`config.mk`:
```
export PLATFORM = ihp-sg13g2
export DESIGN_NAME = coin_acceptor_flat
export DESIGN_NICKNAME = d
export VERILOG_FILES = /design/src/rtl/coin_pkg.sv /design/src/rtl/coin_acceptor_if.sv /design/src/rtl/coin_debounce.sv /design/src/rtl/coin_acceptor.sv /design/src/flat_wrapper.sv
export SDC_FILE = /design/constraint.sdc
export NUM_CORES = 1
export LEC_CHECK = 0
export BUFFER_PORTS_ARGS = -buffer_cell sg13g2_buf_2
export CAP_MARGIN = 10
export CORE_MARGIN = 20
export CORE_UTILIZATION = 30
export DETAILED_ROUTE_END_ITERATION = 10
export HOLD_SLACK_MARGIN = 0.05
export PLACE_DENSITY = 0.58
export SLEW_MARGIN = 20
export SYNTH_ARGS = -nofsm -noshare
export SYNTH_HDL_FRONTEND = slang
export SYNTH_SLANG_ARGS = --single-unit
```
`constraint.sdc`:
```
create_clock -name CLK50MHZ -period 5.1 [get_ports CLK50MHZ]
set_input_delay 0.255 -clock CLK50MHZ [delete_from_list [all_inputs] [get_ports CLK50MHZ]]
set_output_delay 0.255 -clock CLK50MHZ [all_outputs]
set_load 0.005 [all_outputs]
```
`src/rtl/coin_pkg.sv`:
```
// coin_pkg
// Shared types for the coin acceptor slice: the 2-bit coin code presented
// to the downstream encoder, the acceptor FSM state, and a helper that maps
// a one-hot debounced button vector {Pen, HFa, Fa} onto its coin code.
package coin_pkg;

    typedef enum logic [1:0] {
        NONE = 2'b00,
        HFA  = 2'b01,
        FA   = 2'b10,
        PEN  = 2'b11
    } coin_code_t;

    typedef enum logic [1:0] {
        IDLE,
        PEND,
        WAIT_REL,
        ERR
    } acc_state_t;

    // Only meaningful for a one-hot vector; anything else maps to NONE.
    function automatic coin_code_t code_of(input logic [2:0] pressed);
        case (pressed)
            3'b100:  return PEN;
            3'b010:  return HFA;
            3'b001:  return FA;
            default: return NONE;
        endcase
    endfunction

endpackage

```
`src/rtl/coin_acceptor_if.sv`:
```
// coin_acceptor_if
// Groups the raw button inputs, the coin valid/ack handshake and the status
// outputs of the coin acceptor.
//   slave  : the acceptor (buttons and coin_ack in; coin, error, count out)
//   master : the environment (drives buttons and coin_ack)
interface coin_acceptor_if;
    import coin_pkg::*;

    logic       Pen;
    logic       HFa;
    logic       Fa;
    logic       coin_ack;
    logic       coin_valid;
    coin_code_t coin_code;
    logic       multi_err;
    logic [7:0] coin_cnt;

    modport master (
        output Pen, HFa, Fa, coin_ack,
        input  coin_valid, coin_code, multi_err, coin_cnt
    );

    modport slave (
        input  Pen, HFa, Fa, coin_ack,
        output coin_valid, coin_code, multi_err, coin_cnt
    );

endinterface

```
`src/rtl/coin_debounce.sv`:
```
// coin_debounce
// One button channel: a SYNC_STAGES-deep synchroniser followed by a
// debounce counter. The stable output only flips after the synchronised
// input has disagreed with it for DEBOUNCE_CYCLES consecutive cycles.
// Ports:
//   CLK50MHZ : board clock, rising edge
//   RES      : asynchronous active-high reset
//   noisy    : raw, bouncy, asynchronous button
//   stable   : debounced level
module coin_debounce #(
    parameter int DEBOUNCE_CYCLES = 500000,
    parameter int CNT_W           = 19,
    parameter int SYNC_STAGES     = 2
) (
    input  logic CLK50MHZ,
    input  logic RES,
    input  logic noisy,
    output logic stable
);

    localparam logic [CNT_W-1:0] CNT_LAST = CNT_W'(DEBOUNCE_CYCLES - 1);

    logic [SYNC_STAGES-1:0] sync_d, sync_q;
    logic [CNT_W-1:0]       cnt_d, cnt_q;
    logic                   stable_d, stable_q;
    logic                   sync_bit;

    // Any agreement between the synchronised input and the stable value
    // restarts the count, so only an unbroken run of disagreement flips it.
    always_comb begin
        sync_d   = {sync_q[SYNC_STAGES-2:0], noisy};
        sync_bit = sync_q[SYNC_STAGES-1];
        stable_d = stable_q;
        cnt_d    = '0;
        if (sync_bit != stable_q) begin
            if (cnt_q == CNT_LAST) begin
                stable_d = sync_bit;
            end else begin
                cnt_d = cnt_q + CNT_W'(1);
            end
        end
    end

    always_ff @(posedge CLK50MHZ or posedge RES) begin
        if (RES) begin
            sync_q   <= '0;
            cnt_q    <= '0;
            stable_q <= 1'b0;
        end else begin
            sync_q   <= sync_d;
            cnt_q    <= cnt_d;
            stable_q <= stable_d;
        end
    end

    assign stable = stable_q;

endmodule

```
`src/rtl/coin_acceptor.sv`:
```
// coin_acceptor
// Debounces the three coin buttons and turns each physical press into at
// most one coin, presented with a valid/ack handshake. Presses of more than
// one button at once are rejected and flagged on multi_err.
// Ports:
//   CLK50MHZ : board clock, rising edge
//   RES      : asynchronous active-high reset
//   bus      : coin_acceptor_if.slave (Pen/HFa/Fa, coin_ack in;
//              coin_valid, coin_code, multi_err, coin_cnt out)
module coin_acceptor
    import coin_pkg::*;
#(
    parameter int DEBOUNCE_CYCLES = 500000,
    parameter int CNT_W           = 19,
    parameter int SYNC_STAGES     = 2
) (
    input logic           CLK50MHZ,
    input logic           RES,
    coin_acceptor_if.slave bus
);

    logic       pen_stable, hfa_stable, fa_stable;
    logic [2:0] pressed_d, pressed_q;

    acc_state_t state_d, state_q;
    logic       coin_valid_d, coin_valid_q;
    coin_code_t coin_code_d, coin_code_q;
    logic       multi_err_d, multi_err_q;
    logic [7:0] coin_cnt_d, coin_cnt_q;

    coin_debounce #(
        .DEBOUNCE_CYCLES(DEBOUNCE_CYCLES), .CNT_W(CNT_W), .SYNC_STAGES(SYNC_STAGES)
    ) u_pen (.CLK50MHZ(CLK50MHZ), .RES(RES), .noisy(bus.Pen), .stable(pen_stable));

    coin_debounce #(
        .DEBOUNCE_CYCLES(DEBOUNCE_CYCLES), .CNT_W(CNT_W), .SYNC_STAGES(SYNC_STAGES)
    ) u_hfa (.CLK50MHZ(CLK50MHZ), .RES(RES), .noisy(bus.HFa), .stable(hfa_stable));

    coin_debounce #(
        .DEBOUNCE_CYCLES(DEBOUNCE_CYCLES), .CNT_W(CNT_W), .SYNC_STAGES(SYNC_STAGES)
    ) u_fa (.CLK50MHZ(CLK50MHZ), .RES(RES), .noisy(bus.Fa), .stable(fa_stable));

    // The three debounced levels are captured together in one register so
    // the FSM always judges single vs. multiple presses from one snapshot.
    assign pressed_d = {pen_stable, hfa_stable, fa_stable};

    // Next-state and next-output logic; outputs are registered alongside the
    // state so coin_valid/coin_code/multi_err are glitch-free.
    always_comb begin
        state_d      = state_q;
        coin_valid_d = 1'b0;
        coin_code_d  = NONE;
        multi_err_d  = 1'b0;
        coin_cnt_d   = coin_cnt_q;
        case (state_q)
            IDLE: begin
                if ($onehot(pressed_q)) begin
                    state_d      = PEND;
                    coin_valid_d = 1'b1;
                    coin_code_d  = code_of(pressed_q);
                end else if (pressed_q != 3'b000) begin
                    state_d     = ERR;
                    multi_err_d = 1'b1;
                end
            end
            PEND: begin
                // Button changes are ignored here; the latched coin is held
                // until the consumer takes it.
                coin_valid_d = 1'b1;
                coin_code_d  = coin_code_q;
                if (bus.coin_ack) begin
                    state_d      = WAIT_REL;
                    coin_valid_d = 1'b0;
                    coin_code_d  = NONE;
                    coin_cnt_d   = coin_cnt_q + 8'd1;
                end
            end
            WAIT_REL: begin
                if (pressed_q == 3'b000) begin
                    state_d = IDLE;
                end
            end
            ERR: begin
                multi_err_d = 1'b1;
                if (pressed_q == 3'b000) begin
                    state_d     = IDLE;
                    multi_err_d = 1'b0;
                end
            end
            default: begin
                state_d = IDLE;
            end
        endcase
    end

    always_ff @(posedge CLK50MHZ or posedge RES) begin
        if (RES) begin
            pressed_q    <= 3'b000;
            state_q      <= IDLE;
            coin_valid_q <= 1'b0;
            coin_code_q  <= NONE;
            multi_err_q  <= 1'b0;
            coin_cnt_q   <= 8'd0;
        end else begin
            pressed_q    <= pressed_d;
            state_q      <= state_d;
            coin_valid_q <= coin_valid_d;
            coin_code_q  <= coin_code_d;
            multi_err_q  <= multi_err_d;
            coin_cnt_q   <= coin_cnt_d;
        end
    end

    assign bus.coin_valid = coin_valid_q;
    assign bus.coin_code  = coin_code_q;
    assign bus.multi_err  = multi_err_q;
    assign bus.coin_cnt   = coin_cnt_q;

endmodule

```
`src/flat_wrapper.sv`:
```
// flat-port wrapper written by rule: the top's interface ports become plain ports
module coin_acceptor_flat import coin_pkg::*;
#(
    parameter int DEBOUNCE_CYCLES = 500000,
    parameter int CNT_W           = 19,
    parameter int SYNC_STAGES     = 2
)
  (CLK50MHZ, RES, bus_Pen, bus_HFa, bus_Fa, bus_coin_ack, bus_coin_valid, bus_coin_code, bus_multi_err, bus_coin_cnt);
  coin_acceptor_if bus_i ();
  input logic CLK50MHZ;
  input logic RES;
  input wire logic [$bits(bus_i.Pen)-1:0] bus_Pen;
  input wire logic [$bits(bus_i.HFa)-1:0] bus_HFa;
  input wire logic [$bits(bus_i.Fa)-1:0] bus_Fa;
  input wire logic [$bits(bus_i.coin_ack)-1:0] bus_coin_ack;
  output wire logic [$bits(bus_i.coin_valid)-1:0] bus_coin_valid;
  output wire logic [$bits(bus_i.coin_code)-1:0] bus_coin_code;
  output wire logic [$bits(bus_i.multi_err)-1:0] bus_multi_err;
  output wire logic [$bits(bus_i.coin_cnt)-1:0] bus_coin_cnt;
  assign bus_i.Pen = bus_Pen;
  assign bus_i.HFa = bus_HFa;
  assign bus_i.Fa = bus_Fa;
  assign bus_i.coin_ack = bus_coin_ack;
  assign bus_coin_valid = bus_i.coin_valid;
  assign bus_coin_code = bus_i.coin_code;
  assign bus_multi_err = bus_i.multi_err;
  assign bus_coin_cnt = bus_i.coin_cnt;
  coin_acceptor #(.DEBOUNCE_CYCLES(DEBOUNCE_CYCLES), .CNT_W(CNT_W), .SYNC_STAGES(SYNC_STAGES)) u_core (.CLK50MHZ(CLK50MHZ), .RES(RES), .bus(bus_i));
endmodule
```
==> flow_summary.yaml, run 1 <==
clock_network:
  numCtsBuffers: 17
  cts.repair.resized: 0
  insertion_delay_ns: 0.29
  path_clk_slew_ns: 0.03
  cts_root_buf: "buf_8"
  postCtsSetupRepairBufs: 0
  h-tree-depth: 4
  cts.sinks: 83
  cts_tree: "built"
  ctsLongestPathBuffers: 2
logic_synthesis:
  synthesis.nets: 389
  yosys-top-cells-count: "dfrbpq_1 (83), nor2_1 (58), xnor2_1 (39)"
  yosys_warnings: 1
  ys_seq_elements: 83
  synth_top_area_cell: "dfrbpq_1"
  synth.distinct_cells: 29
  synthTopCellsByArea: "dfrbpq_1 (57%), xnor2_1 (7.9%), nor2_1 (5.9%)"
  yosys.area.top_type_share_pct: 56.9
  syn_area_um2: 7150
  ys_seq_area_share_pct: 56.9
  yosysMostFrequentCell: "dfrbpq_1"
  synth_cells: 383
  syn_avg_cell_area_um2: 18.7
  synth_top_flop_cell: "dfrbpq_1"
floorplanning:
  rows: 40
  dieWidth_um: 194
  dieArea_um2: 37800
  core_area_um2: 23300
  taps: 0
  start_util_pct: 30.7
  die_h_um: 194
  num_io_pins: 18
routing:
  drt-metal2-wl_um: 5100
  drtPass1Iterations: 4
  wl_per_cell_um: 21.7
  routed_wl_um: 9580
  antenna_left: 0
  drt_first_iter_violations: 76
  metal3_wirelength_um: 4460
  drc: 0
  wl_metal4_um: 21
  vias: 2738
  detail_route.vias_per_cell: 6.19
worst_setup_path:
  r2r_cells: 5
  crit_type: "register to register"
  cp.required_ns: 5.26
  crit_chain: "nand4_1 -> buf_1 -> or4_1 -> or3_1 -> a21oi_1"
  worstSetupEndpointType: "register"
  reg2reg_to: "u_core.u_pen.cnt_q[18]"
  cp-endpoint: "u_core.u_pen.cnt_q[18]"
  worstPathMaxFanout: 7
  r2r_start: "u_core.u_pen.cnt_q[0]"
  reg2reg_slack_ns: 3.83
  max_stage_delay_ns: 0.29
  worstSetupStartpointType: "register"
  critPathArrivalTime_ns: 1.43
  cp_slowest_cell: "or4_1"
  cp-startpoint: "u_core.u_pen.cnt_q[0]"
global_routing:
  grt_first_pass_wirelength_um: 16200
  globalRouteTotalUtil_pct: 3.68
  grt_max_degree: 17
  gr-total-overflow: 0
  antenna_found_initial: 0
  grt_pass1_vias: 2835
timing:
  setup_viol: 0
  fin_crit_ns: 1.27
  setup_tns_ns: 0
  post-route-period-util_pct: 24.9
  tightest_slew_ns: 0.329
  drv_slew: 0
  drv_fanout: 1
  fin_skew_ns: 0.00571
  grt_setup_unrepaired: "false"
  slew_headroom_pct: 86.9
  hold_violations: 0
  max_freq_mhz: 786
finish:
  fin_nets: 437
  diodes: 0
  drive_gt1_share_pct: 8.60
  area_delta_synth_final_pct: 14.9
  final_cells: 442
  fin_area_um2: 8210
placed_design:
  dp.cells: 409
  gp_congestion: 0.467
  io_buffers: 17
  detailed_place_hpwl_um: 6980
  place_area_um2: 7340
run_status:
  violations: "fanout limit"
  status: "finished, violations left"
pwr:
  power.density_nw_per_um2: 195
  ir_drop_v: 0.00227
  leakage_uw: 0.985
  p_total_uw: 1600
run:
  drv_cap: 0
min_path:
  hold_class: "primary input to register"
## power by group
| group | total (uW) | internal (uW) | switching (uW) |
|---|---|---|---|
| Combinational | 22.9 | 7.79 | 15.0 |
| Sequential | 892 | 887 | 4.87 |
| Clock | 685 | 476 | 208 |
| Total | 1600 | 1370 | 228 |
## cell families after synthesis
logic type / after synthesis / synth area share, %
AND/OR/NAND/NOR: 175 / 22.9
buffers and inverters: 29 / 2.84
XOR/XNOR: 57 / 11.6
AO/OA/AOI/OAI: 35 / 4.75
flip-flops: 83 / 56.9
multiplexers: 4 / 1.02
## critical path, delay by kind of cell (launching register included)
family          cells  cell delay, ns
flops               1            0.24
compound gates      1            0.08
simple gates        3            0.65
buf+inv             1            0.18
## cell type report
type,count,area [um^2]
clock buffer,17,749
clock inverter,13,70.8
fill,1470,15100
inverter,16,87.1
multi-input combinational,271,2880
sequential,83,4070
timing repair buffer,42,363
## layout by cell type (no fill, tap or decap), drive strengths merged
cell type,synthesis,routed
o21ai,13,13
nor2,58,58
nand4,15,15
nand3,19,19
or3,10,10
a21oi,16,16
inv,16,29
and4,4,4
nor4,14,14
and3,1,1
nand3b,1,1
dfrbpq,83,83
nor2b,5,5
or4,7,7
a21o,4,4
nand2b,9,9
xnor2,39,39
a221oi,1,1
mux2,4,4
a22oi,1,1
nor3,9,9
nand2,22,22
dlygate4sd3,0,3
xor2,18,18
buf,13,56
and2,1,1
## layer usage
| metal | track usage, % | vias to the layer above | share of wire (%) |
|---|---|---|---|
| Metal5 | 0 | - | 0 |
| Metal4 | 0 | 0 | 0.22 |
| Metal3 | 6.22 | 10 | 47 |
| Metal2 | 8.75 | 1243 | 53 |
| Metal1 | - | 1485 | - |
## how the worst min path moves through the flow
stage / start / end / slack [ns] / depth (start not counted)
after floorplan: u_core.u_fa.sync_q[0] / u_core.u_fa.sync_q[1] / 0.18 / 0
after global placement: u_core.u_hfa.sync_q[0] / u_core.u_hfa.sync_q[1] / 0.18 / 0
after detailed placement: u_core.u_hfa.sync_q[0] / u_core.u_hfa.sync_q[1] / 0.18 / 0
after CTS: bus_Pen / u_core.u_pen.sync_q[0] / 0.06 / 1
after global routing: bus_coin_ack / u_core.state_q[0] / 0.10 / 2
final: bus_coin_ack / u_core.state_q[0] / 0.13 / 2
## metrics by stage
| step | hold WS [ns] | setup WS [ns] | util (%) |
|---|---|---|---|
| global placement | 0.184 | 3.69 | 31.5 |
| detailed placement | 0.184 | 3.66 | 31.5 |
| floorplan | 0.184 | 3.20 | - |
| global route | 0.100 | 3.77 | 35.3 |
| CTS | 0.0552 | 3.84 | 35.1 |
| finish | 0.128 | 3.83 | 35.3 |
## timing repair
item | in CTS | in global routing
endpoints found under the hold margin | 1 | 2
endpoints found under the setup margin | 0 | 0
hold buffers | 1 | 2
## registers in the layout (all words and copies together), names as in the netlist
register and count:
u_core.u_hfa.sync_q 2, u_core.u_hfa.stable 1, u_core.u_pen.cnt_q 19, u_core.bus.coin_valid 1
u_core.bus.coin_code 2, u_core.u_pen.sync_q 2, u_core.u_pen.stable 1, u_core.bus.multi_err 1
u_core.u_fa.sync_q 2, u_core.bus.coin_cnt 8, u_core.state_q 2, u_core.pressed_q 3
u_core.u_fa.stable 1, u_core.u_hfa.cnt_q 19, u_core.u_fa.cnt_q 19
No activity file was read; power rests on OpenSTA's default activity.
==> run 2: changes to the inputs <==
--- a/config.mk
+++ b/config.mk
@@ -11,7 +11,7 @@
 export CORE_UTILIZATION = 30
 export DETAILED_ROUTE_END_ITERATION = 10
 export HOLD_SLACK_MARGIN = 0.05
-export PLACE_DENSITY = 0.58
+export PLACE_DENSITY = 0.59
 export SLEW_MARGIN = 20
 export SYNTH_ARGS = -nofsm -noshare
 export SYNTH_HDL_FRONTEND = slang
==> constraint.sdc (replaced) <==
create_clock -name CLK50MHZ -period 1.05 [get_ports CLK50MHZ]
set_input_delay 0.0525 -clock CLK50MHZ [delete_from_list [all_inputs] [get_ports CLK50MHZ]]
set_output_delay 0.0525 -clock CLK50MHZ [all_outputs]
set_load 0.005 [all_outputs]
==> run 2 against run 1 <==
  * The flow still finishes with violations (fanout limit)
  * Hold slack gained 0.064 ns
  * Count of clock-buffer cells in the layout is the same
  * Design area is 9.3% higher
  * Combinational power grew to 6.9 times the previous value
  * Power rose to 4.9 times the previous value
  * Final cell count up 17%
  * Clock power increased to 4.9 times the previous value
  * First-iteration DRC count up 100%
  * Die area unchanged
  * Critical path depth is the same
  * Critical path type unchanged
==> flow_summary.yaml, run 2 (synthesis results as in run 1) <==
timing:
  setup_tns_ns: 0
  grt_setup_unrepaired: "true"
  hold_violations: 0
  setup_viol: 0
  max_freq_mhz: 956
  post-route-period-util_pct: 99.6
  fin_crit_ns: 1.05
  tightest_slew_ns: 0.215
  fin_skew_ns: 0.00585
  slew_headroom_pct: 91.4
  setup_slack_ns: 0.00438
  drv_slew: 0
  drv_fanout: 1
min_path:
  hold_class: "register to register"
global_routing:
  antenna_found_initial: 0
  grt_first_pass_wirelength_um: 17900
  grt_max_degree: 17
  globalRouteTotalUtil_pct: 4.08
  grt_pass1_vias: 3074
  gr-total-overflow: 0
finish:
  fill_cells: 1448
  multi_input_area_um2: 2970
  diodes: 0
  largestRegisters: "u_core.u_fa.cnt_q x19, u_core.u_hfa.cnt_q x19, u_core.u_pen.cnt_q x19"
  regArea_um2: 4090
  final_common_cell: "buf_1"
  fin_nets: 514
  drive_gt1_share_pct: 17.9
  area_delta_synth_final_pct: 25.6
  final_cell_mix: "buf_1 (71), dfrbpq_1 (69), nor2_1 (57)"
worst_setup_path:
  crit_type: "register to register"
  worstPathMaxFanout: 5
  critPathArrivalTime_ns: 1.21
  max_stage_delay_ns: 0.27
  crit_chain: "nand4_1 -> or4_1 -> buf_1 -> xnor2_1 -> nor2b_1"
  cp_slowest_cell: "or4_1"
  worstSetupEndpointType: "register"
  cp.required_ns: 1.22
  worstSetupStartpointType: "register"
run_status:
  status: "finished, violations left"
  violations: "fanout limit"
routing:
  drt_first_iter_violations: 155
  antenna_left: 0
  detail_route.vias_per_cell: 5.93
  drtPass1Iterations: 4
  wl_per_cell_um: 21.5
  routed_wl_um: 11100
  vias: 3080
  drc: 0
clock_network:
  insertion_delay_ns: 0.29
  ctsLongestPathBuffers: 2
  numCtsBuffers: 17
  cts.sinks: 83
  h-tree-depth: 4
  cts_root_buf: "buf_8"
  path_clk_slew_ns: 0.03
  cts_tree: "built"
pwr:
  power.density_nw_per_um2: 871
  ir_drop_v: 0.0183
  leakage_uw: 0.941
floorplanning:
  taps: 0
  dieArea_um2: 37800
  core_area_um2: 23300
  start_util_pct: 30.7
  rows: 40
  dieWidth_um: 194
  num_io_pins: 18
  die_h_um: 194
run:
  drv_cap: 0
placed_design:
  detailed_place_hpwl_um: 7920
  dp_slack_ns: -0.0511
  gp_congestion: 0.467
  io_buffers: 17
## run 2: cell types whose count changed in the layout (fill, tap and decap cells not counted), moves of 3 or more
cell,change
buf_2,+23
nor4_1,-6
dfrbpq_1,-14
dfrbpq_2,+14
buf_4,+3
buf_1,+49
nor4_2,+6
## run 2: worst max-delay path: cells and delay by family, from the launching register on
family,cells,cell delay [ns]
xor gates and xnor gates,1,0.07
buffers and inverters,1,0.10
DFF,1,0.22
and+or+nand+nor,3,0.52
## run 2: what timing repair did
item,in CTS,in global routing
setup buffers,2,17
setup endpoints to repair,20,36
endpoints found under the hold margin,10,0
hold buffers,5,0
pin swaps,4,28
resized for setup,5,33
## run 2: power breakdown
group          total, uW  internal, uW  switching [uW]
Clock               3340          2310            1020
Sequential          4330          4310            12.6
Combinational        158          61.7            96.3
Total               7820          6690            1130
## run 2: per-stage QoR
step           cells  instance area, um^2  util [%]  hold slack, ns  power (uW)
2_1_floorplan    383                 7150         -          0.0847        4440
3_3_place_gp     465                 7790      33.4           0.144        4500
3_5_place_dp     465                 7790      33.4           0.145        4500
4_1_cts          502                 8740      37.5           0.192        7880
5_1_grt          519                 8980      38.5           0.194        8020
6_report         519                 8980      38.5           0.192        7820
## run 2: path summary, 6_finish.rpt
kind                       slack [ns]  depth (start not counted)                   start                      to
setup / recovery                0.004                          5   u_core.u_hfa.cnt_q[8]  u_core.u_hfa.cnt_q[15]
hold / removal                   0.19                          0  u_core.u_hfa.sync_q[0]  u_core.u_hfa.sync_q[1]
setup reg to reg                0.004                          5   u_core.u_hfa.cnt_q[8]  u_core.u_hfa.cnt_q[15]
hold reg to reg                  0.19                          0  u_core.u_hfa.sync_q[0]  u_core.u_hfa.sync_q[1]
max in group asynchronous        0.27                          5                     RES  u_core.u_hfa.cnt_q[12]
min in group asynchronous        0.39                          3                     RES    u_core.u_fa.cnt_q[4]
## run 2: cell type report
cell class,instances,share of cell area (%)
Clock buffer,17,8.35
Clock inverter,13,0.788
Inverter,16,0.990
Multi-Input combinational cell,271,33.1
Sequential cell,83,45.6
Timing Repair Buffer,119,11.2
## run 2: metal layers
metal | wire [um] | GRT usage (%)
Metal3 | 4860 | 6.65
Metal5 | 0 | 0
Metal2 | 6140 | 10.0
Metal4 | 147 | 0
==> run 3: changes to the inputs <==
--- a/config.mk
+++ b/config.mk
@@ -7,6 +7,7 @@
 export LEC_CHECK = 0
 export BUFFER_PORTS_ARGS = -buffer_cell sg13g2_buf_2
 export CAP_MARGIN = 10
+export CORE_ASPECT_RATIO = 0.7
 export CORE_MARGIN = 20
 export CORE_UTILIZATION = 30
 export DETAILED_ROUTE_END_ITERATION = 10
==> run 3 against run 2 <==
  * Register-to-register slack got worse by 0.03 ns
  * The flow finishes with violations (fanout limit, setup timing)
  * Sequential cell count did not move
  * Largest cell class unchanged
  * Power rose by 0.17%
  * Die area rose by 0.52%
  * Sequential share of layout area fell by 0.82 points
  * Clock skew rose by 0.0023 ns
  * Wire length rose by 6.8%
  * Critical endpoint is now u_core.u_hfa.cnt_q[17]
==> flow_summary.yaml, run 3 (synthesis results as in run 1) <==
run_status:
  status: "finished, violations left"
  violations: "fanout limit, setup timing"
global_routing:
  antenna_found_initial: 0
  grt_max_degree: 17
  grt_pass1_vias: 3238
  globalRouteTotalUtil_pct: 4.21
  gr-total-overflow: 0
  grt_first_pass_wirelength_um: 19000
timing:
  hold_violations: 0
  grt_setup_unrepaired: "true"
  setup_slack_ns: -0.0247
  max_freq_mhz: 930
  slew_headroom_pct: 88.2
  drv_slew: 0
  fin_skew_ns: 0.00815
  setup_viol: 6
  tightest_slew_ns: 0.296
  drv_fanout: 1
  post-route-period-util_pct: 102
  fin_crit_ns: 1.07
finish:
  final_common_cell: "buf_1"
  final_cell_mix: "buf_1 (84), dfrbpq_1 (69), nor2_1 (53)"
  final_cells: 527
  diodes: 0
  fin_nets: 522
  largestRegisters: "u_core.u_fa.cnt_q x19, u_core.u_hfa.cnt_q x19, u_core.u_pen.cnt_q x19"
  fill_cells: 1396
  drive_gt1_share_pct: 19.7
  area_delta_synth_final_pct: 27.9
floorplanning:
  core_area_um2: 23000
  num_io_pins: 18
  die_h_um: 169
  dieWidth_um: 224
  rows: 33
  start_util_pct: 31.1
  dieArea_um2: 38000
  taps: 0
clock_network:
  path_clk_slew_ns: 0.03
  cts_tree: "built"
  cts_root_buf: "buf_8"
  ctsLongestPathBuffers: 2
  h-tree-depth: 4
  numCtsBuffers: 17
  cts.sinks: 83
  insertion_delay_ns: 0.30
worst_setup_path:
  r2r_start: "u_core.u_hfa.cnt_q[2]"
  cp-startpoint: "u_core.u_hfa.cnt_q[2]"
  max_stage_delay_ns: 0.30
  reg2reg_slack_ns: -0.02
  cp.required_ns: 1.22
  crit_family: "simple AND/OR/NAND/NOR gates"
  critPathArrivalTime_ns: 1.25
  path_buf_inv: 1
  reg2reg_to: "u_core.u_hfa.cnt_q[17]"
  cp_slowest_cell: "or4_1"
  worstSetupStartpointType: "register"
  crit_type: "register to register"
  crit_chain: "nand4_1 -> or4_1 -> buf_1 -> or3_1 -> a21oi_1"
  worstSetupEndpointType: "register"
  worstPathMaxFanout: 5
  r2r_cells: 5
routing:
  drtPass1Iterations: 4
  detail_route.vias_per_cell: 5.97
  wl_per_cell_um: 22.6
  drt_first_iter_violations: 101
  antenna_left: 0
  vias: 3144
  routed_wl_um: 11900
  drc: 0
pwr:
  leakage_uw: 0.918
  power.density_nw_per_um2: 857
  p_total_uw: 7840
  ir_drop_v: 0.0178
min_path:
  hold_class: "primary input to asynchronous set/reset pin"
run:
  drv_cap: 0
placed_design:
  io_buffers: 17
  dp.cells: 470
  gp_congestion: 0.467
  detailed_place_hpwl_um: 8520
==> run 3: stage by stage <==
stage | setup WS (ns) | TNS (ns) | util (%) | cell area [um^2] | hold WS [ns]
2_1_floorplan | 0.0214 | 0 | - | 7150 | 0.0847
3_3_place_gp | -0.0623 | -0.378 | 34.0 | 7830 | 0.153
3_5_place_dp | -0.0578 | -0.648 | 34.0 | 7830 | 0.151
4_1_cts | -0.0302 | -0.151 | 38.3 | 8810 | 0.127
5_1_grt | -0.0881 | -1.13 | 39.8 | 9140 | 0.151
6_report | -0.0247 | -0.0353 | 39.8 | 9140 | 0.133
==> run 3: worst max-delay path by stage <==
stage | to | cells after the start
6_report | u_core.u_hfa.cnt_q[17] | 5
5_1_grt | u_core.u_hfa.cnt_q[18] | 5
4_1_cts | u_core.u_fa.cnt_q[18] | 6
3_5_place_dp | u_core.u_fa.cnt_q[5] | 6
3_3_place_gp | u_core.u_fa.cnt_q[5] | 6
2_1_floorplan | u_core.u_fa.cnt_q[18] | 6
==> run 3: timing repair <==
action,CTS,global route
setup buffers,9,15
hold endpoints to repair,6,0
hold buffers,4,0
setup endpoints to repair,27,38
pin swaps,11,35
gates resized for setup,10,47
==> run 3: tightest hold or removal path: cells and delay by family <==
kind / cells / cell delay (ns)
buffers and inverters: 3 / 0.26
==> run 3: power breakdown <==
part           switching (uW)  internal (uW)
logic                     101           62.1
clock network            1030           2310
registers                13.8           4310
==> run 3: layout make-up <==
type / count / area (um^2) / area share (%)
clock inverter: 13 / 70.8 / 0.774
timing repair buffer: 127 / 1070 / 11.7
sequential: 83 / 4090 / 44.8
multi-input combinational: 271 / 3070 / 33.6
clock buffer: 17 / 749 / 8.20
inverter: 16 / 88.9 / 0.972
==> run 3: routing by layer <==
metal,vias to the layer above,global-route usage (%),wire length [um]
Metal1,1661,-,-
Metal2,1436,9.74,6130
Metal3,41,7.21,5590
Metal4,6,0.176,162
Metal5,-,0,19
